Note: the PDK is modified. The flow below ran on IHP SG13G2 with a modified .lib file, in which the cells' delays, pin capacitances and power were randomly rescaled. The results are therefore not those of the original IHP SG13G2. The other PDK files (.lef, .gds, wire RC) are unchanged.

`src/rtl/sdram_client_arbiter_if.sv`:
```
// Toggle req/ack channel between the client arbiter and one SDRAM controller port.
// The master toggles req to start a transfer; the controller toggles ack to finish it.
interface sdram_bus #(
   parameter int ADDR_BITS = 22
);
   logic                 req;
   logic                 ack;
   logic                 we;
   logic [ADDR_BITS-1:0] address;
   logic [15:0]          data_write;
   logic [15:0]          data_read;

   modport master (output req, we, address, data_write, input ack, data_read);
   modport slave  (input req, we, address, data_write, output ack, data_read);
endinterface

```
`src/rtl/sdram_client_arbiter.sv`:
```
// Round-robin arbiter multiplexing NUM_CLIENTS toggle-handshake requesters onto one
// SDRAM controller channel. One downstream transaction is outstanding at a time.
module sdram_client_arbiter #(
   parameter int NUM_CLIENTS = 4,
   parameter int ADDR_BITS   = 22
) (
   input  logic                             sdram_clk,
   input  logic                             rst,
   input  logic [NUM_CLIENTS-1:0]           cl_req,
   output logic [NUM_CLIENTS-1:0]           cl_ack,
   input  logic [NUM_CLIENTS-1:0]           cl_we,
   input  logic [NUM_CLIENTS*ADDR_BITS-1:0] cl_address,
   input  logic [NUM_CLIENTS*16-1:0]        cl_data_write,
   output logic [NUM_CLIENTS*16-1:0]        cl_data_read,
   sdram_bus.master                         mem,
   output logic                             busy,
   output logic [$clog2(NUM_CLIENTS)-1:0]   grant
);
   localparam int GW = $clog2(NUM_CLIENTS);

   typedef enum logic {S_IDLE, S_WAIT} state_t;

   state_t                        state_q, state_d;
   logic [GW-1:0]                 rr_ptr_q, rr_ptr_d;
   logic [GW-1:0]                 grant_q, grant_d;
   logic                          busy_q, busy_d;
   logic [NUM_CLIENTS-1:0]        cl_ack_q, cl_ack_d;
   logic [NUM_CLIENTS*16-1:0]     cl_data_read_q, cl_data_read_d;
   logic                          mem_req_q, mem_req_d;
   logic                          mem_we_q, mem_we_d;
   logic [ADDR_BITS-1:0]          mem_address_q, mem_address_d;
   logic [15:0]                   mem_data_write_q, mem_data_write_d;

   logic [NUM_CLIENTS-1:0]        pending;
   logic                          found;
   logic [GW-1:0]                 pick;
   int                            idx;
   int                            pi;
   int                            gi;

   always_comb begin
      state_d          = state_q;
      rr_ptr_d         = rr_ptr_q;
      grant_d          = grant_q;
      busy_d           = busy_q;
      cl_ack_d         = cl_ack_q;
      cl_data_read_d   = cl_data_read_q;
      mem_req_d        = mem_req_q;
      mem_we_d         = mem_we_q;
      mem_address_d    = mem_address_q;
      mem_data_write_d = mem_data_write_q;
      pending          = cl_req ^ cl_ack_q;
      found            = 1'b0;
      pick             = '0;
      idx              = 0;
      pi               = 0;
      gi               = int'(grant_q);

      // Rotating scan: first pending client at or after rr_ptr, modulo NUM_CLIENTS.
      for (int k = 0; k < NUM_CLIENTS; k++) begin
         idx = int'(rr_ptr_q) + k;
         if (idx >= NUM_CLIENTS) idx = idx - NUM_CLIENTS;
         if (!found && pending[idx]) begin
            found = 1'b1;
            pick  = GW'(idx);
         end
      end
      pi = int'(pick);

      case (state_q)
         S_IDLE: begin
            // A stale ack (e.g. from a transfer abandoned by reset) is absorbed, not forwarded.
            if (mem.ack != mem_req_q) begin
               mem_req_d = mem.ack;
            end else if (found) begin
               grant_d          = pick;
               busy_d           = 1'b1;
               mem_we_d         = cl_we[pi];
               mem_address_d    = cl_address[pi*ADDR_BITS +: ADDR_BITS];
               mem_data_write_d = cl_data_write[pi*16 +: 16];
               mem_req_d        = ~mem_req_q;
               state_d          = S_WAIT;
            end
         end
         S_WAIT: begin
            if (mem.ack == mem_req_q) begin
               if (!mem_we_q) cl_data_read_d[gi*16 +: 16] = mem.data_read;
               cl_ack_d[gi] = cl_req[gi];
               rr_ptr_d     = (grant_q == GW'(NUM_CLIENTS-1)) ? '0 : grant_q + 1'b1;
               busy_d       = 1'b0;
               state_d      = S_IDLE;
            end
         end
         default: state_d = S_IDLE;
      endcase
   end

   always_ff @(posedge sdram_clk) begin
      if (rst) begin
         state_q          <= S_IDLE;
         rr_ptr_q         <= '0;
         grant_q          <= '0;
         busy_q           <= 1'b0;
         cl_ack_q         <= '0;
         cl_data_read_q   <= '0;
         mem_req_q        <= mem.ack;
         mem_we_q         <= 1'b0;
         mem_address_q    <= '0;
         mem_data_write_q <= '0;
      end else begin
         state_q          <= state_d;
         rr_ptr_q         <= rr_ptr_d;
         grant_q          <= grant_d;
         busy_q           <= busy_d;
         cl_ack_q         <= cl_ack_d;
         cl_data_read_q   <= cl_data_read_d;
         mem_req_q        <= mem_req_d;
         mem_we_q         <= mem_we_d;
         mem_address_q    <= mem_address_d;
         mem_data_write_q <= mem_data_write_d;
      end
   end

   assign cl_ack         = cl_ack_q;
   assign cl_data_read   = cl_data_read_q;
   assign busy           = busy_q;
   assign grant          = grant_q;
   assign mem.req        = mem_req_q;
   assign mem.we         = mem_we_q;
   assign mem.address    = mem_address_q;
   assign mem.data_write = mem_data_write_q;
endmodule
```
`src/flat_wrapper.sv`:
```
// flat-port wrapper written by rule: the top's interface ports become plain ports
module sdram_client_arbiter_flat 
#(
   parameter int NUM_CLIENTS = 4,
   parameter int ADDR_BITS   = 22
)
  (sdram_clk, rst, cl_req, cl_ack, cl_we, cl_address, cl_data_write, cl_data_read, busy, grant, mem_req, mem_we, mem_address, mem_data_write, mem_ack, mem_data_read);
  sdram_bus #(.ADDR_BITS(ADDR_BITS)) mem_i ();
  input  logic sdram_clk;
  input  logic rst;
  input  logic [NUM_CLIENTS-1:0] cl_req;
  output logic [NUM_CLIENTS-1:0] cl_ack;
  input  logic [NUM_CLIENTS-1:0] cl_we;
  input  logic [NUM_CLIENTS*ADDR_BITS-1:0] cl_address;
  input  logic [NUM_CLIENTS*16-1:0] cl_data_write;
  output logic [NUM_CLIENTS*16-1:0] cl_data_read;
  output logic busy;
  output logic [$clog2(NUM_CLIENTS)-1:0] grant;
  output wire logic [$bits(mem_i.req)-1:0] mem_req;
  output wire logic [$bits(mem_i.we)-1:0] mem_we;
  output wire logic [$bits(mem_i.address)-1:0] mem_address;
  output wire logic [$bits(mem_i.data_write)-1:0] mem_data_write;
  input wire logic [$bits(mem_i.ack)-1:0] mem_ack;
  input wire logic [$bits(mem_i.data_read)-1:0] mem_data_read;
  assign mem_req = mem_i.req;
  assign mem_we = mem_i.we;
  assign mem_address = mem_i.address;
  assign mem_data_write = mem_i.data_write;
  assign mem_i.ack = mem_ack;
  assign mem_i.data_read = mem_data_read;
  sdram_client_arbiter #(.NUM_CLIENTS(NUM_CLIENTS), .ADDR_BITS(ADDR_BITS)) u_core (.sdram_clk(sdram_clk), .rst(rst), .cl_req(cl_req), .cl_ack(cl_ack), .cl_we(cl_we), .cl_address(cl_address), .cl_data_write(cl_data_write), .cl_data_read(cl_data_read), .mem(mem_i), .busy(busy), .grant(grant));
endmodule
```
`config.mk`:
```
export PLATFORM = ihp-sg13g2
export DESIGN_NAME = sdram_client_arbiter_flat
export DESIGN_NICKNAME = d
export VERILOG_FILES = /design/src/rtl/sdram_client_arbiter_if.sv /design/src/rtl/sdram_client_arbiter.sv /design/src/flat_wrapper.sv
export SDC_FILE = /design/constraint.sdc
export NUM_CORES = 1
export LEC_CHECK = 0
export BUFFER_PORTS_ARGS = -buffer_cell sg13g2_buf_2
export CORE_UTILIZATION = 46
export DETAILED_ROUTE_END_ITERATION = 8
export GPL_ROUTABILITY_DRIVEN = 0
export GPL_TIMING_DRIVEN = 0
export LIB_FILES = /design/modified/sg13g2_stdcell_typ_1p20V_25C.lib
export PLACE_DENSITY = 0.79
export SYNTH_ARGS = -nofsm -noshare
export SYNTH_HDL_FRONTEND = slang
export SYNTH_SLANG_ARGS = --single-unit
export TNS_END_PERCENT = 5
```
`constraint.sdc`:
```
create_clock -name sdram_clk -period 2.15 [get_ports sdram_clk]
set_input_delay 0.3225 -clock sdram_clk [delete_from_list [all_inputs] [get_ports sdram_clk]]
set_output_delay 0.3225 -clock sdram_clk [all_outputs]
set_load 0.1 [all_outputs]
```
`ihp-sg13g2_excerpts/config.mk`:
```
# From ihp-sg13g2/config.mk (excerpt)
# A value set with ?= is a default, which the design's own settings replace.
export DONT_USE_CELLS += \
sg13g2_lgcp_1 \
sg13g2_sighold \
sg13g2_slgcp_1 \
sg13g2_dfrbp_2
export IO_PLACER_V ?= Metal2
export IO_PLACER_H ?= Metal3
export MIN_ROUTING_LAYER    ?= Metal2
export MAX_ROUTING_LAYER    ?= Metal5
```
`ihp-sg13g2_excerpts/tech.lef`:
```
# From ihp-sg13g2/lef/sg13g2_tech.lef (excerpt)
LAYER Metal2
  TYPE ROUTING ;
  DIRECTION VERTICAL ;
  PITCH 0.48 ;
  WIDTH 0.20 ;
END Metal2
LAYER Metal3
  TYPE ROUTING ;
  DIRECTION HORIZONTAL ;
  PITCH 0.42 ;
  WIDTH 0.20 ;
END Metal3
LAYER Metal4
  TYPE ROUTING ;
  DIRECTION VERTICAL ;
  PITCH 0.48 ;
  WIDTH 0.20 ;
END Metal4
LAYER Metal5
  TYPE ROUTING ;
  DIRECTION HORIZONTAL ;
  PITCH 0.42 ;
  WIDTH 0.20 ;
END Metal5
# From ihp-sg13g2/lef/sg13g2_stdcell.lef (excerpt)
SITE CoreSite
  CLASS CORE ;
  SIZE 0.48 BY 3.78 ;
END CoreSite
```
`ihp-sg13g2_excerpts/setRC.tcl`:
```
# From ihp-sg13g2/setRC.tcl (excerpt)
# kohm/um and pF/um, for estimates until the routed wires are extracted.
set_layer_rc -layer Metal2 -resistance 2.53519E-03 -capacitance 1.69121E-04
set_layer_rc -layer Metal3 -resistance 1.54329E-03 -capacitance 1.82832E-04
set_layer_rc -layer Metal4 -resistance 6.31424E-04 -capacitance 1.66454E-04
set_layer_rc -layer Metal5 -resistance 6.84051E-04 -capacitance 8.57431E-05
set_wire_rc -signal -resistance 2.07259E-03 -capacitance 1.73072E-04
set_wire_rc -clock -resistance 2.48603E-03 -capacitance 1.44812E-04
```
`ihp-sg13g2_excerpts/modified/cells.lib`:
```
/* Modified .lib (not the original IHP SG13G2 values) */
/* An excerpt, not the whole library; the values are the modified ones that the flow read. It holds,
   for a selection of cell families, the type with the most total area after synthesis of the first
   run. Some cells of the worst setup path after synthesis of the first run are included. Delay
   tables are given for some arcs of that path, cut to the rows and columns near its slews and
   loads. The other tables are samples, cut to their first index points. Other cells, attributes and
   tables are omitted. */
/* /design/modified/sg13g2_stdcell_typ_1p20V_25C.lib (modified) */
library (sg13g2_stdcell_typ_1p20V_25C) {
  delay_model : table_lookup;
  capacitive_load_unit (1,pf);
  leakage_power_unit : "1pW";
  time_unit : "1ns";
  voltage_unit : "1V";
  input_threshold_pct_fall : 50;
  input_threshold_pct_rise : 50;
  nom_voltage : 1.2;
  output_threshold_pct_fall : 50;
  output_threshold_pct_rise : 50;
  slew_lower_threshold_pct_fall : 20;
  slew_lower_threshold_pct_rise : 20;
  slew_upper_threshold_pct_fall : 80;
  slew_upper_threshold_pct_rise : 80;
  power_lut_template (POWER_7x7ds1) {
    variable_1 : input_transition_time;
    variable_2 : total_output_net_capacitance;
  }
  lu_table_template (TIMING_DELAY_7x7ds1) {
    variable_1 : input_net_transition;
    variable_2 : total_output_net_capacitance;
  }
  power_lut_template (passive_POWER_7x1ds1) {
    variable_1 : input_transition_time;
  }
  cell (sg13g2_a21oi_1) {
    area : 9.072;
    cell_leakage_power : 90.4368;
    pin (Y) {
      direction : "output";
      function : "!((A1*A2)+B1)";
      timing () {
        related_pin : "A1";
        timing_sense : negative_unate;
        timing_type : combinational;
        cell_rise (TIMING_DELAY_7x7ds1) {
          index_1 ("0.0186, 0.0966");
          index_2 ("0.001, 0.0234, 0.039");
          values ( \
            "0.0539467, 0.205508, 0.309046", \
            "0.083545, 0.242836, 0.346862" \
          );
        }
      }
      internal_power () {
        related_pin : "B1";
        rise_power (POWER_7x7ds1) {
          index_1 ("0.0186, 0.0966, 0.174");
          index_2 ("0.001, 0.0234");
          values ( \
            "0.00238116, 0.00285625", \
            "0.00231805, 0.00259201", \
            "0.00248156, 0.00251073" \
          );
        }
      }
    }
    pin (A1) {
      direction : "input";
      capacitance : 0.00409893;
      rise_capacitance : 0.00406085;
      fall_capacitance : 0.00413701;
    }
    pin (A2) {
      direction : "input";
      capacitance : 0.00414731;
      rise_capacitance : 0.00421032;
      fall_capacitance : 0.0040843;
    }
    pin (B1) {
      direction : "input";
      capacitance : 0.00391447;
      rise_capacitance : 0.00401037;
      fall_capacitance : 0.00381859;
    }
  }
  cell (sg13g2_and2_1) {
    area : 9.072;
    cell_leakage_power : 53.6679;
    pin (X) {
      direction : "output";
      function : "(A*B)";
      timing () {
        related_pin : "A";
        timing_sense : positive_unate;
        timing_type : combinational;
        cell_rise (TIMING_DELAY_7x7ds1) {
          index_1 ("0.0186, 0.0966, 0.174");
          index_2 ("0.001, 0.0234, 0.039");
          values ( \
            "0.0841978, 0.171554, 0.227057", \
            "0.125079, 0.213671, 0.269077", \
            "0.151906, 0.241548, 0.297241" \
          );
        }
      }
    }
    pin (A) {
      direction : "input";
      capacitance : 0.00343246;
      rise_capacitance : 0.0034349;
      fall_capacitance : 0.00343;
    }
    pin (B) {
      direction : "input";
      capacitance : 0.00342376;
      rise_capacitance : 0.00349583;
      fall_capacitance : 0.0033517;
    }
  }
  cell (sg13g2_buf_1) {
    area : 7.2576;
    cell_leakage_power : 50.7458;
    pin (X) {
      direction : "output";
      function : "A";
    }
    pin (A) {
      direction : "input";
      capacitance : 0.0028066;
      rise_capacitance : 0.00284299;
      fall_capacitance : 0.00277022;
    }
  }
  cell (sg13g2_buf_2) {
    area : 9.072;
    pin (X) {
      direction : "output";
      function : "A";
      timing () {
        related_pin : "A";
        timing_sense : positive_unate;
        timing_type : combinational;
        cell_fall (TIMING_DELAY_7x7ds1) {
          index_1 ("0.0966, 0.174");
          index_2 ("0.001, 0.0468");
          values ( \
            "0.123607, 0.203389", \
            "0.153901, 0.236102" \
          );
        }
      }
    }
    pin (A) {
      direction : "input";
      capacitance : 0.00324788;
      rise_capacitance : 0.00330212;
      fall_capacitance : 0.00319364;
    }
  }
  cell (sg13g2_dfrbpq_1) {
    area : 48.9888;
    cell_leakage_power : 219.522;
    pin (Q) {
      direction : "output";
      function : "IQ";
      timing () {
        related_pin : "CLK";
        timing_sense : non_unate;
        timing_type : rising_edge;
        cell_rise (TIMING_DELAY_7x7ds1) {
          index_1 ("0.0186, 0.0966");
          index_2 ("0.0648, 0.108, 0.18");
          values ( \
            "0.353579, 0.479098, 0.688234", \
            "0.393378, 0.51898, 0.72825" \
          );
        }
      }
    }
    pin (CLK) {
      direction : "input";
      capacitance : 0.00357289;
      rise_capacitance : 0.00383046;
      fall_capacitance : 0.00327238;
      internal_power () {
        rise_power (passive_POWER_7x1ds1) {
          index_1 ("0.0186, 0.0966");
          values ( \
            "0.0086165, 0.00831519" \
          );
        }
      }
    }
    pin (D) {
      direction : "input";
      capacitance : 0.00183131;
      rise_capacitance : 0.00181829;
      fall_capacitance : 0.00184434;
    }
    pin (RESET_B) {
      direction : "input";
      capacitance : 0.00656179;
      rise_capacitance : 0.0065746;
      fall_capacitance : 0.00655111;
    }
    ff (IQ,IQN) {
      clear : "RESET_B'";
      clocked_on : "CLK";
      next_state : "D";
    }
  }
  cell (sg13g2_inv_1) {
    area : 5.4432;
    cell_leakage_power : 26.4613;
    pin (Y) {
      direction : "output";
      function : "!(A)";
      timing () {
        related_pin : "A";
        timing_sense : negative_unate;
        timing_type : combinational;
        cell_rise (TIMING_DELAY_7x7ds1) {
          index_1 ("0.0186, 0.0966");
          index_2 ("0.001, 0.0234");
          values ( \
            "0.0275567, 0.113762", \
            "0.0533768, 0.170688" \
          );
        }
      }
    }
    pin (A) {
      direction : "input";
      capacitance : 0.00412913;
      rise_capacitance : 0.00420365;
      fall_capacitance : 0.00405462;
    }
  }
  cell (sg13g2_mux2_1) {
    area : 18.144;
    cell_leakage_power : 140.413;
    pin (X) {
      direction : "output";
      function : "(!S*A0)+(S*A1)";
      timing () {
        related_pin : "A0";
        timing_sense : positive_unate;
        timing_type : combinational;
        cell_rise (TIMING_DELAY_7x7ds1) {
          index_1 ("0.0186, 0.0966, 0.174");
          index_2 ("0.001, 0.0234");
          values ( \
            "0.0956479, 0.181146", \
            "0.138643, 0.224544", \
            "0.167901, 0.254883" \
          );
        }
      }
    }
    pin (A0) {
      direction : "input";
      capacitance : 0.0030308;
      rise_capacitance : 0.00307708;
      fall_capacitance : 0.00298451;
    }
    pin (A1) {
      direction : "input";
      capacitance : 0.00314422;
      rise_capacitance : 0.00319032;
      fall_capacitance : 0.00309813;
    }
    pin (S) {
      direction : "input";
      capacitance : 0.00550484;
      rise_capacitance : 0.00555528;
      fall_capacitance : 0.00545439;
    }
  }
  cell (sg13g2_nand2_1) {
    area : 7.2576;
    cell_leakage_power : 30.8733;
    pin (Y) {
      direction : "output";
      function : "!(A*B)";
      timing () {
        related_pin : "B";
        timing_sense : negative_unate;
        timing_type : combinational;
        cell_fall (TIMING_DELAY_7x7ds1) {
          index_1 ("0.0186, 0.0966, 0.174");
          index_2 ("0.001, 0.0234, 0.039");
          values ( \
            "0.0596035, 0.217898, 0.32616", \
            "0.10148, 0.280602, 0.390198", \
            "0.125751, 0.33381, 0.448803" \
          );
        }
      }
      internal_power () {
        related_pin : "B";
        rise_power (POWER_7x7ds1) {
          index_1 ("0.0186, 0.0966");
          index_2 ("0.001, 0.0234");
          values ( \
            "0.00274295, 0.00295042", \
            "0.00252844, 0.002759" \
          );
        }
      }
    }
    pin (A) {
      direction : "input";
      capacitance : 0.00354969;
      rise_capacitance : 0.003601;
      fall_capacitance : 0.00349839;
    }
    pin (B) {
      direction : "input";
      capacitance : 0.00366309;
      rise_capacitance : 0.00380812;
      fall_capacitance : 0.00351805;
    }
  }
  cell (sg13g2_nor2_1) {
    area : 7.2576;
    cell_leakage_power : 59.7049;
    pin (Y) {
      direction : "output";
      function : "!(A+B)";
    }
    pin (A) {
      direction : "input";
      capacitance : 0.00395288;
      rise_capacitance : 0.00391583;
      fall_capacitance : 0.00398993;
    }
    pin (B) {
      direction : "input";
      capacitance : 0.00379478;
      rise_capacitance : 0.0038906;
      fall_capacitance : 0.00369894;
    }
  }
  cell (sg13g2_nor3_1) {
    area : 9.072;
    pin (Y) {
      direction : "output";
      function : "!(A+B+C)";
      timing () {
        related_pin : "B";
        timing_sense : negative_unate;
        timing_type : combinational;
        cell_fall (TIMING_DELAY_7x7ds1) {
          index_1 ("0.3294, 0.6408");
          index_2 ("0.001, 0.0234");
          values ( \
            "0.162756, 0.372872", \
            "0.21127, 0.509133" \
          );
        }
      }
    }
    pin (A) {
      direction : "input";
      capacitance : 0.00391427;
      rise_capacitance : 0.00386117;
      fall_capacitance : 0.00396737;
    }
    pin (B) {
      direction : "input";
      capacitance : 0.00392894;
      rise_capacitance : 0.00391645;
      fall_capacitance : 0.00394144;
    }
    pin (C) {
      direction : "input";
      capacitance : 0.00376839;
      rise_capacitance : 0.00386903;
      fall_capacitance : 0.00366774;
    }
  }
  cell (sg13g2_o21ai_1) {
    area : 9.072;
    cell_leakage_power : 97.5128;
    pin (Y) {
      direction : "output";
      function : "!((A1+A2)*B1)";
      timing () {
        related_pin : "A1";
        timing_sense : negative_unate;
        timing_type : combinational;
        cell_rise (TIMING_DELAY_7x7ds1) {
          index_1 ("0.0186, 0.0966");
          index_2 ("0.001, 0.0234, 0.039");
          values ( \
            "0.10962, 0.366748, 0.542814", \
            "0.156371, 0.419892, 0.596422" \
          );
        }
      }
    }
    pin (A1) {
      direction : "input";
      capacitance : 0.00495618;
      rise_capacitance : 0.00509234;
      fall_capacitance : 0.00482001;
    }
    pin (A2) {
      direction : "input";
      capacitance : 0.00491068;
      rise_capacitance : 0.00518548;
      fall_capacitance : 0.00463588;
    }
    pin (B1) {
      direction : "input";
      capacitance : 0.00471816;
      rise_capacitance : 0.00485044;
      fall_capacitance : 0.00458587;
    }
  }
  cell (sg13g2_or3_1) {
    area : 12.7008;
    cell_leakage_power : 74.373;
    pin (X) {
      direction : "output";
      function : "(A+B+C)";
      timing () {
        related_pin : "A";
        timing_sense : positive_unate;
        timing_type : combinational;
        cell_rise (TIMING_DELAY_7x7ds1) {
          index_1 ("0.0186, 0.0966");
          index_2 ("0.001, 0.0234");
          values ( \
            "0.0690753, 0.141451", \
            "0.112823, 0.18562" \
          );
        }
      }
    }
    pin (A) {
      direction : "input";
      capacitance : 0.00290554;
      rise_capacitance : 0.00291739;
      fall_capacitance : 0.0028937;
    }
    pin (B) {
      direction : "input";
      capacitance : 0.00283095;
      rise_capacitance : 0.00287211;
      fall_capacitance : 0.00278979;
    }
    pin (C) {
      direction : "input";
      capacitance : 0.00269145;
      rise_capacitance : 0.00279932;
      fall_capacitance : 0.00258359;
    }
  }
  cell (sg13g2_tiehi) {
    area : 7.2576;
    cell_leakage_power : 20.9038;
    pin (L_HI) {
      direction : "output";
      function : "1";
    }
  }
  cell (sg13g2_xor2_1) {
    area : 14.5152;
    cell_leakage_power : 70.2305;
    pin (X) {
      direction : "output";
      function : "(A^B)";
      timing () {
        related_pin : "A";
        timing_sense : non_unate;
        timing_type : combinational;
        cell_fall (TIMING_DELAY_7x7ds1) {
          index_1 ("0.174, 0.3294, 0.6408, 1.263");
          index_2 ("0.001, 0.0234, 0.039");
          values ( \
            "0.108947, 0.246229, 0.325462", \
            "0.140183, 0.309165, 0.397568", \
            "0.182524, 0.407829, 0.515887", \
            "0.237882, 0.553871, 0.694162" \
          );
        }
      }
    }
    pin (A) {
      direction : "input";
      capacitance : 0.00608999;
      rise_capacitance : 0.00616247;
      fall_capacitance : 0.00601749;
    }
    pin (B) {
      direction : "input";
      capacitance : 0.00544375;
      rise_capacitance : 0.00552978;
      fall_capacitance : 0.00535772;
    }
  }
}
```
# results with the modified .lib
# The excerpt's cells in the synthesized netlist of the first run
# cell n area_um2
set synth_cell_usage {}
lappend synth_cell_usage {dfrbpq_1 114 5584.7}
lappend synth_cell_usage {nand2_1 167 1212.0}
lappend synth_cell_usage {a21oi_1 123 1115.9}
lappend synth_cell_usage {mux2_1 57 1034.2}
lappend synth_cell_usage {buf_1 45 326.6}
lappend synth_cell_usage {or3_1 23 292.1}
lappend synth_cell_usage {and2_1 27 244.9}
lappend synth_cell_usage {o21ai_1 27 244.9}
lappend synth_cell_usage {buf_2 15 136.1}
lappend synth_cell_usage {xor2_1 6 87.1}
lappend synth_cell_usage {nor2_1 9 65.3}
lappend synth_cell_usage {nor3_1 4 36.3}
lappend synth_cell_usage {inv_1 5 27.2}
lappend synth_cell_usage {tiehi 1 7.3}
lappend synth_cell_usage {{types not in the excerpt (18)} 141 1438.7}
lappend synth_cell_usage {{all cells} 764 11853.3}

# Cell delays on the worst setup path before layout of the first run
# Ideal clock, no wire load.
dict set report synth_path_start {
  path_type {register to register}
  launch_clk_at_ns 0.0000
}
# cell pins edges input_transition_ns load_pF arc_delay_ns t_out_ns
set synth_arcs {}
lappend synth_arcs {dfrbpq_1 {CLK to Q} {rise to rise} 0.0000 0.1110 0.4783 0.4783}
lappend synth_arcs {xor2_1 {A to X} {rise to fall} 0.4771 0.0334 0.4187 0.8971}
lappend synth_arcs {nor4_2 {B to Y} {fall to rise} 0.3096 0.0159 0.4652 1.3623}
lappend synth_arcs {nor3_1 {B to Y} {rise to fall} 0.3923 0.0032 0.1949 1.5572}
lappend synth_arcs {buf_2 {A to X} {fall to fall} 0.1458 0.0222 0.1805 1.7377}
lappend synth_arcs {nor2_2 {B to Y} {fall to rise} 0.0635 0.0336 0.2627 2.0004}
lappend synth_arcs {buf_8 {A to X} {rise to rise} 0.2875 0.0381 0.2032 2.2036}
lappend synth_arcs {nand2_1 {B to Y} {rise to fall} 0.0558 0.0036 0.0989 2.3025}
lappend synth_arcs {nand3_1 {B to Y} {fall to rise} 0.1604 0.0018 0.1241 2.4266}
dict set report synth_capture {
  t_arrival_ns 2.4266
  required_time_ns 2.0050
  path_slack_ns -0.4216
}

# results with the modified .lib
==> results by group, run 1 <==
Setup path
  • CP endpoint kind: flip-flop
  • Required @ worst endpoint: 2.55 ns
  • Critical path's slowest cell: buf_1
  • R2r worst-path depth: 10
  • Most common cell on crit path: buf_1
  • Startpoint Class: flip-flop
  • Cells along the critical path: xor2_1 -> buf_1 -> buf_1 -> a22oi_1 -> nor2_2 -> buf_1 -> buf_1 -> o21ai_1 -> a21oi_1 -> or3_1
  • Critical path class: flip-flop to flip-flop
  • CP peak stage delay: 0.31 ns
  • R2R Path Start: u_core.cl_ack[2]
  • WP data arrival: 2.82 ns
  • RR Endpoint: u_core.mem.address[10]
  • Crit path max fanout: 8
  • R2R Setup Slk: -0.27 ns

Die
  • Die Width: 196 um
  • Die outline area: 38,200 um^2
  • Cell row count: 42
  • Starting density of the core: 46.7%
  • Die Span Y: 196 um
  • Well Taps: 0
  • CORE AREA: 25,400 um^2
  • # IOs: 290

Timing
  • RSZ-0062 raised after global routing: yes
  • Final hold slack: 0.0729 ns
  • Post-Route Skew: 0.0305 ns
  • Final WS setup: -0.268 ns
  • Max Slew Vio Count: 0
  • Max Freq: 0.414 GHz
  • Max-fanout violation count: 1
  • Final Hold Fails: 0
  • Slew @ Worst Pin: 0.395 ns
  • Rel. slew slack: 84.2%
  • Final period utilization: 112%
  • Final Setup Violations: 41
  • Clock period minus worst slack: 2.42 ns

Place
  • HPWL Detailed: 27.7 mm
  • Post-DP Area: 15,700 um^2
  • # port buffers: 289
  • Placed Cells: 1,218
  • DP Worst Slack: -1.14 ns

Pwr
  • Sequential share of power: 30.3%
  • Power Total: 8450 uW
  • Sw frac: 31.4%
  • Combinational Power Share: 29.6%
  • Lkg Pwr: 0.239 uW
  • Peak supply drop: 0.00913 V
  • Cell internal pwr: 5800 uW
  • Pwr/cell area: 457 nW/um^2
  • Switch Pwr: 2650 uW
  • Clock Power Share: 40.1%

Worst hold path
  • Worst Hold End: u_core.cl_data_read[54]
  • Hold path depth: 3
  • Hold WC Path Type: primary input to flip-flop
  • Startpoint of the worst hold path: mem_data_read[6]

Clocking
  • Max clock buf depth: 3
  • Num CTS Buffers: 49
  • Root Buffer Master: buf_8
  • # hold bufs at CTS: 0
  • Worst skew pair latency: 0.55 ns
  • Clock transition at the registers of the reported paths: 0.04 ns
  • H-tree levels: 5
  • Clock Sinks: 114
  • CTS tree: built

Finish
  • Area growth syn-to-layout: 56.1%
  • Fillers: 1,197
  • N_diodes: 0
  • Final Cell Area: 18,500 um^2
  • Finished Layout Cells: 1,336
  • Final nets: 1,503
  • Share of layout cells above drive strength 1: 34.7%

Detailed routing
  • Routed wire per std cell: 27.2 um
  • Post-route antenna net violation count: 0
  • Via count: 7,321
  • Routed WL: 36.3 mm
  • Drt initial violations: 534
  • Number of remaining DRC errors: 0
  • Via-to-Cell Ratio: 5.48
  • First drt pass iteration count: 5

Yosys
  • Register bit total from synthesis: 114
  • Post-synth cell types: 32
  • Post-Syn Area per Cell: 15.5 um^2
  • Synth Flop Type: dfrbpq_1
  • Mapped Area: 11,900 um^2
  • Register area share after synthesis: 47.1%
  • Post-Synthesis Cells: 764
  • Yosys warns: 1

Flow run
  • Max_cap viols: 0

GRT
  • Global-route wire length before repair: 53.6 mm
  • Pin count of the biggest net entering global routing: 17
  • GRT Overall Usage: 12.3%
  • Vias in the first global route: 7,393
  • Initial antenna violation count: 0
  • Total gr overflow: 0

Status
  • Failing checks: fanout limit, setup timing
  • Status: finished, violations left
final cells by class:
| cell class | count | area, um^2 | share of cell area, % |
|---|---|---|---|
| buffer | 61 | 680 | 3.68 |
| clock inverter | 14 | 76.2 | 0.412 |
| inverter | 5 | 29.0 | 0.157 |
| tie | 114 | 827 | 4.47 |
| multi-input combinational | 582 | 5840 | 31.5 |
| timing repair buffer | 397 | 3960 | 21.4 |
| sequential | 114 | 5590 | 30.2 |
| clock buffer | 49 | 1500 | 8.13 |
critical path, delay by kind of cell (launching register included):
kind,cells,cell delay [ns]
compound gates,3,0.63
xor+xnor,1,0.26
buf+inv,4,0.83
flops,1,0.21
simple gates,2,0.38
flip-flops by register name (all words and copies together) (netlist names):
signal,flops
u_core.mem.we,1
u_core.grant,2
u_core.cl_ack,4
u_core.mem.data_write,16
u_core.mem.req,1
u_core.busy,1
u_core.state_q,1
u_core.rr_ptr_q,2
u_core.mem.address,22
u_core.cl_data_read,64
cells in the mapped netlist, types with 4 or more instances:
cell type / number / share of area, %
nor3_1: 4 / 0.31
dfrbpq_1: 114 / 47
xor2_1: 6 / 0.73
or3_1: 23 / 2.5
nand2_1: 167 / 10
nand2b_1: 43 / 3.3
a22oi_1: 4 / 0.37
buf_2: 15 / 1.1
and2_1: 27 / 2.1
a21oi_1: 123 / 9.4
nor2_2: 5 / 0.46
buf_1: 45 / 2.8
nand4_1: 26 / 2.4
nand3_1: 42 / 3.2
o21ai_1: 27 / 2.1
nor2_1: 9 / 0.55
mux2_1: 57 / 8.7
inv_1: 5 / 0.23
power groups by stage:
stage | logic [uW] | clock network (uW) | registers (uW)
4_1_cts | 2400 | 3400 | 2560
2_1_floorplan | 942 | 0 | 3240
5_1_grt | 2620 | 3540 | 2570
3_5_place_dp | 2190 | 0 | 2570
3_3_place_gp | 2110 | 0 | 2560
6_report | 2510 | 3390 | 2560
how the worst max path moves through the flow:
stage | endpoint | slack, ns | from | depth (start not counted)
6_report | u_core.mem.address[10] | -0.27 | u_core.cl_ack[2] | 10
5_1_grt | u_core.mem.data_write[14] | -0.40 | u_core.cl_ack[0] | 12
4_1_cts | u_core.mem.address[16] | -0.09 | u_core.cl_ack[2] | 11
3_5_place_dp | u_core.mem.data_write[0] | -1.14 | cl_req[2] | 11
3_3_place_gp | u_core.mem.address[15] | -0.68 | cl_req[0] | 9
2_1_floorplan | u_core.mem.address[11] | -0.18 | u_core.cl_ack[2] | 8
per-layer routing:
layer	GRT usage, %	vias up	routed length (um)
Metal5	0	-	20
Metal3	18.4	286	15400
Metal1	-	3744	-
Metal4	0.277	4	1660
Metal2	32.2	3287	19200
stage by stage:
| stage | TNS, ns | util (%) |
|---|---|---|
| floorplan | -5.33 | - |
| global placement | -39.04 | 60.3 |
| detailed placement | -59.67 | 61.8 |
| CTS | -0.789 | 71.6 |
| global route | -12.75 | 72.9 |
| finish | -6.47 | 72.9 |
cells in the final DEF, fill, tap and decap left out, drive strengths merged:
cell	netlist	final
buf	62	507
nand2	170	170
a21oi	123	123
tiehi	1	114
dfrbpq	114	114
mux2	57	57
nand2b	43	43
nand3	42	42
and2	27	27
o21ai	27	27
nand4	26	26
or3	23	23
inv	5	19
nor2	14	14
xor2	6	6
nor3	6	6
a22oi	4	4
nor2b	4	4
xnor2	3	3
a221oi	2	2
nor4	2	2
or4	1	1
or2	1	1
and4	1	1
kinds of logic (layout without fill, tap and decap cells):
logic type	Yosys count	count (layout)	synth area share, %
xor gates and xnor gates	9	9	1.10
buffers and inverters	67	526	4.45
DFF	114	114	47.1
AOI/OAI and AO/OA	156	156	12.1
and+or+nand+nor	360	360	26.5
other	1	114	0.0612
muxes	57	57	8.73
what timing repair did:
| action | CTS | global route |
|---|---|---|
| pin swaps | 35 | 19 |
| setup endpoints to repair | 81 | 76 |
| resized for setup | 100 | 51 |
| setup buffers | 52 | 5 |
No activity file was read; power rests on OpenSTA's default activity.
==> inputs of run 2 (changes only) <==
--- a/config.mk
+++ b/config.mk
@@ -6,6 +6,7 @@
 export NUM_CORES = 1
 export LEC_CHECK = 0
 export BUFFER_PORTS_ARGS = -buffer_cell sg13g2_buf_2
+export CORE_ASPECT_RATIO = 0.8
 export CORE_UTILIZATION = 46
 export DETAILED_ROUTE_END_ITERATION = 8
 export GPL_ROUTABILITY_DRIVEN = 0
# results with the modified .lib
==> run 2 against run 1 <==
The flow still finishes with violations (fanout limit, setup timing). Sequential cell count stayed put. Sequential power about the same. Utilization is 1.6 points higher. Clock skew shrank 0.0068 ns. Largest cell class unchanged. Highest routed layer unchanged.
==> results by group, run 2 (synthesis results as in run 1) <==
Detailed routing
  • Via count: 7,678
  • Via-to-Cell Ratio: 5.74
  • Post-route antenna net violation count: 0
  • Routed wire per std cell: 29.1 um
  • Routed WL: 38.9 mm
  • Drt initial violations: 504
  • First drt pass iteration count: 4
  • Number of remaining DRC errors: 0

Pwr
  • Peak supply drop: 0.00745 V
  • Lkg Pwr: 0.239 uW
  • Pwr/cell area: 461 nW/um^2

Clocking
  • CTS tree: built
  • # hold bufs at CTS: 0
  • H-tree levels: 5
  • Root Buffer Master: buf_8
  • Max clock buf depth: 3
  • Clock Sinks: 114
  • Worst skew pair latency: 0.54 ns
  • Clock transition at the registers of the reported paths: 0.03 ns
  • Num CTS Buffers: 49

Timing
  • Max Slew Vio Count: 0
  • Slew @ Worst Pin: 0.328 ns
  • Post-Route Skew: 0.0237 ns
  • Final Hold Fails: 0
  • RSZ-0062 raised after global routing: yes
  • Max Freq: 0.441 GHz
  • Final WS setup: -0.120 ns
  • Final period utilization: 106%
  • Final Setup Violations: 39
  • Clock period minus worst slack: 2.27 ns
  • Rel. slew slack: 86.9%
  • Max-fanout violation count: 1

GRT
  • Metal2 demand-to-capacity share in global routing: 31.5%
  • Initial antenna violation count: 0
  • Pin count of the biggest net entering global routing: 17
  • Metal3 GRT Util: 20.2%
  • Gr busiest metal: Metal2
  • GRT Overall Usage: 12.7%
  • GR Util Metal4: 0.152%
  • Total gr overflow: 0
  • Global-route wire length before repair: 54.7 mm
  • Vias in the first global route: 7,585

Finish
  • Share of layout cells above drive strength 1: 34.9%
  • Commonest non-fill, non-tap cell in the layout: buf_2
  • Final nets: 1,504
  • Commonest non-fill, non-tap cells in the layout: buf_2 (326), nand2_1 (152), a21oi_1 (118)
  • Max reg flops: 64
  • Area growth syn-to-layout: 57.4%
  • Final Cell Area: 18,700 um^2
  • N_diodes: 0

Place
  • Post-DP Area: 15,700 um^2
  • DP Worst Slack: -1.20 ns
  • HPWL Detailed: 29.5 mm
  • # port buffers: 289

Status
  • Status: finished, violations left
  • Failing checks: fanout limit, setup timing

Setup path
  • Critical path class: flip-flop to flip-flop
  • Worst path depth: 11
  • Crit path buffers/inverters: 5
  • Startpoint Class: flip-flop
  • R2R Path Start: u_core.cl_ack[2]
  • WP data arrival: 2.67 ns
  • Cell family with most CP delay: simple AND/OR/NAND/NOR gates
  • Critical path's slowest cell: nor4_2
  • RR Endpoint: u_core.mem.address[15]
  • Cells along the critical path: xor2_1 -> buf_2 -> nor4_2 -> buf_1 -> nor3_2 -> buf_8 -> nor2_2 -> buf_8 -> buf_1 -> nand2_1 -> nand3_1
  • CP peak stage delay: 0.36 ns
  • R2R Setup Slk: -0.12 ns
  • Crit path max fanout: 6
  • R2r worst-path depth: 11
  • Critical path endpoint: u_core.mem.address[15]
  • Worst setup path start: u_core.cl_ack[2]
  • CP endpoint kind: flip-flop
  • Required @ worst endpoint: 2.55 ns

Die
  • # IOs: 290
  • CORE AREA: 25,000 um^2
  • Starting density of the core: 47.3%
  • Cell row count: 37
  • Die Width: 214 um
  • Well Taps: 0
  • Die Span Y: 179 um
  • Die outline area: 38,300 um^2

Worst hold path
  • Startpoint of the worst hold path: cl_req[2]
  • Hold WC Path Type: primary input to flip-flop

Flow run
  • Max_cap viols: 0
[run 2: worst min path at each step]
| stage | cells past startpoint | end |
|---|---|---|
| 2_1_floorplan | 2 | u_core.rr_ptr_q[0] |
| 3_3_place_gp | 2 | u_core.busy |
| 3_5_place_dp | 2 | u_core.cl_data_read[41] |
| 4_1_cts | 3 | u_core.cl_data_read[1] |
| 5_1_grt | 3 | u_core.cl_data_read[37] |
| 6_report | 3 | u_core.cl_ack[2] |
[run 2: area by class of cell]
| type | count | area (um^2) |
|---|---|---|
| Buffer | 60 | 773 |
| Tie cell | 114 | 827 |
| Fill cell | 1047 | 6390 |
| Inverter | 5 | 29.0 |
| Timing Repair Buffer | 399 | 3990 |
| Sequential cell | 114 | 5590 |
| Clock inverter | 14 | 76.2 |
| Multi-Input combinational cell | 582 | 5860 |
| Clock buffer | 49 | 1500 |
[run 2: timing repair]
item,CTS,global route
setup buffers,34,24
resized for setup,80,88
setup endpoints to repair,81,77
gates cloned,0,0
pin swaps,35,49
[run 2: through the flow]
stage / setup TNS, ns / hold slack (ns) / total power [uW] / instances / utilization (%)
finish: -2.80 / 0.0942 / 8600 / 1337 / 74.5
floorplan: -5.33 / 0.383 / 4180 / 877 / -
detailed placement: -63.94 / 0.360 / 4780 / 1219 / 62.7
global placement: -38.53 / 0.349 / 4680 / 1166 / 61.1
CTS: -0.603 / 0.0712 / 8310 / 1314 / 71.4
global route: -7.98 / 0.0688 / 8840 / 1337 / 74.5
[run 2: report_power, final]
part	total [uW]	internal, uW	switching, uW
clock	3400	2330	1070
sequential	2560	2470	90.8
combinational	2640	1090	1550
[run 2: layer usage]
metal	wire [um]	part of all wire, %
Metal2	19900	51
Metal3	16700	43
Metal4	2320	6.0
Metal5	31	0.080
[run 2: tightest hold or removal path: cells and delay by family]
family	cells	cell delay, ns
AOI/OAI and AO/OA	1	0.08
buffers and inverters	1	0.09
and+or+nand+nor	1	0.09
==> inputs of run 3 (changes only) <==
--- a/config.mk
+++ b/config.mk
@@ -13,6 +13,7 @@
 export GPL_TIMING_DRIVEN = 0
 export LIB_FILES = /design/modified/sg13g2_stdcell_typ_1p20V_25C.lib
 export PLACE_DENSITY = 0.79
+export RECOVER_POWER = 100
 export SYNTH_ARGS = -nofsm -noshare
 export SYNTH_HDL_FRONTEND = slang
 export SYNTH_SLANG_ARGS = --single-unit
# results with the modified .lib
==> run 3 against run 2 <==
Via count decreased by 0.36%. Global-route usage stayed put. The run still ends with fanout limit, setup timing unresolved. Wire length is 0.14% lower. Total power fell by 0.41%. Critical path depth is the same. Sequential power hardly changed. Clock skew about the same. First-iteration DRC count is 4.8% higher. Design area decreased by 0.65%. Sequential cell count stayed put. Clock-buffer cell count did not move. Sequential share of layout area grew 0.20 points.
==> results by group, run 3 (synthesis results as in run 1) <==
Detailed routing
  • Metal4 WL: 2.20 mm
  • First drt pass iteration count: 4
  • Detailed-routing wirelength on Metal2: 19.9 mm
  • Routed wire per std cell: 29.1 um
  • Number of remaining DRC errors: 0
  • Via-to-Cell Ratio: 5.72
  • Metal3 wire len: 16.7 mm
  • Post-route antenna net violation count: 0
  • Drt initial violations: 528
  • Routed WL: 38.9 mm
  • Via count: 7,650

Status
  • Failing checks: fanout limit, setup timing
  • Status: finished, violations left

Die
  • Cell row count: 37
  • Well Taps: 0
  • Die Span Y: 179 um
  • Die outline area: 38,300 um^2
  • Die Width: 214 um
  • CORE AREA: 25,000 um^2
  • # IOs: 290
  • Starting density of the core: 47.3%

Timing
  • Max-fanout violation count: 1
  • Final hold slack: 0.0971 ns
  • Clock period minus worst slack: 2.30 ns
  • Slew @ Worst Pin: 0.599 ns
  • Final Setup Violations: 39
  • Final Hold Fails: 0
  • Max Freq: 0.436 GHz
  • Rel. slew slack: 76.1%
  • Final period utilization: 107%
  • RSZ-0062 raised after global routing: yes
  • Final WS setup: -0.146 ns
  • Post-Route Skew: 0.0232 ns
  • Max Slew Vio Count: 0
  • Setup TNS: -2.93 ns

Place
  • Post-DP Area: 15,700 um^2
  • HPWL Detailed: 29.5 mm
  • # port buffers: 289

Clocking
  • Clock transition at the registers of the reported paths: 0.03 ns
  • Clock Sinks: 114
  • Max clock buf depth: 3
  • CTS tree: built
  • Worst skew pair latency: 0.54 ns
  • Root Buffer Master: buf_8
  • H-tree levels: 5
  • Num CTS Buffers: 49

Pwr
  • Clock Power Share: 39.6%
  • Peak supply drop: 0.0161 V
  • Switch Pwr: 2700 uW
  • Sequential share of power: 29.9%
  • Cell internal pwr: 5860 uW
  • Pwr/cell area: 462 nW/um^2
  • Lkg Pwr: 0.238 uW
  • Sw frac: 31.6%
  • Combinational Power Share: 30.5%

Finish
  • Share of layout cells above drive strength 1: 29.9%
  • Max reg flops: 64
  • Final Cell Area: 18,500 um^2
  • N_diodes: 0
  • Commonest non-fill, non-tap cell in the layout: buf_2
  • Final nets: 1,504
  • Commonest non-fill, non-tap cells in the layout: buf_2 (259), buf_1 (155), nand2_1 (152)
  • Post-Route Utilization: 74.0%
  • Area growth syn-to-layout: 56.3%

Setup path
  • WP data arrival: 2.69 ns
  • Required @ worst endpoint: 2.55 ns
  • CP endpoint kind: flip-flop
  • R2r worst-path depth: 11
  • Critical path class: flip-flop to flip-flop
  • Startpoint Class: flip-flop
  • Crit path max fanout: 6

GRT
  • Global-route wire length before repair: 54.7 mm
  • Initial antenna violation count: 0
  • Vias in the first global route: 7,585
  • GRT Overall Usage: 12.7%
  • Pin count of the biggest net entering global routing: 17
  • Total gr overflow: 0

Flow run
  • Max_cap viols: 0

Worst hold path
  • Hold WC Path Type: primary input to flip-flop
  • Hold path depth: 3
[run 3: critical path: stages, from the launching register on]
cell	delay, ns
dfrbpq_2	0.20
xor2_1	0.16
buf_2	0.20
nor4_2	0.36
buf_1	0.20
nor3_2	0.11
buf_8	0.17
nor2_2	0.23
buf_8	0.17
buf_1	0.13
nand2_1	0.13
nand3_1	0.11
[run 3: timing repair]
item,4_1_cts,5_1_grt
resized for setup,80,88
endpoints found under the setup margin,81,77
hold buffers,0,0
setup buffers,34,24
pin swaps,35,49
[run 3: path summary, 6_finish.rpt]
check | startpoint | end | slack, ns
max reg2reg | u_core.cl_ack[2] | u_core.mem.address[15] | -0.15
min reg2reg | u_core.cl_data_read[41] | u_core.cl_data_read[41] | 0.37
max | u_core.cl_ack[2] | u_core.mem.address[15] | -0.15
min | cl_req[2] | u_core.cl_ack[2] | 0.1
[run 3: power by group through the flow]
stage	clock [uW]	sequential, uW	combinational (uW)
CTS	3400	2550	2360
global placement	0	2560	2120
global route	3520	2570	2730
detailed placement	0	2570	2210
floorplan	0	3240	942
finish	3390	2560	2610
[run 3: through the flow]
stage / worst slack (ns) / total power (uW) / cells
2_1_floorplan: -0.184 / 4180 / 877
4_1_cts: -0.0564 / 8310 / 1314
6_report: -0.146 / 8560 / 1337
5_1_grt: -0.239 / 8820 / 1337
3_3_place_gp: -0.584 / 4680 / 1166
3_5_place_dp: -1.20 / 4780 / 1219
[run 3: cell type report]
class	instances	area, um^2
plain buffers	60	773
repair buffers	399	3860
tie cells	114	827
inverters	5	29.0
clock inverters	14	76.2
flip-flops and latches	114	5590
multi-input cells	582	5860
clock buffers	49	1500
fillers	1078	6510
[run 3: metal layers]
metal / track usage [%] / up-vias / part of all wire (%)
Metal2: 31.5 / 3569 / 51
Metal1: - / 3742 / -
Metal5: 0 / - / 0.12
Metal3: 20.2 / 334 / 43
Metal4: 0.152 / 5 / 5.7
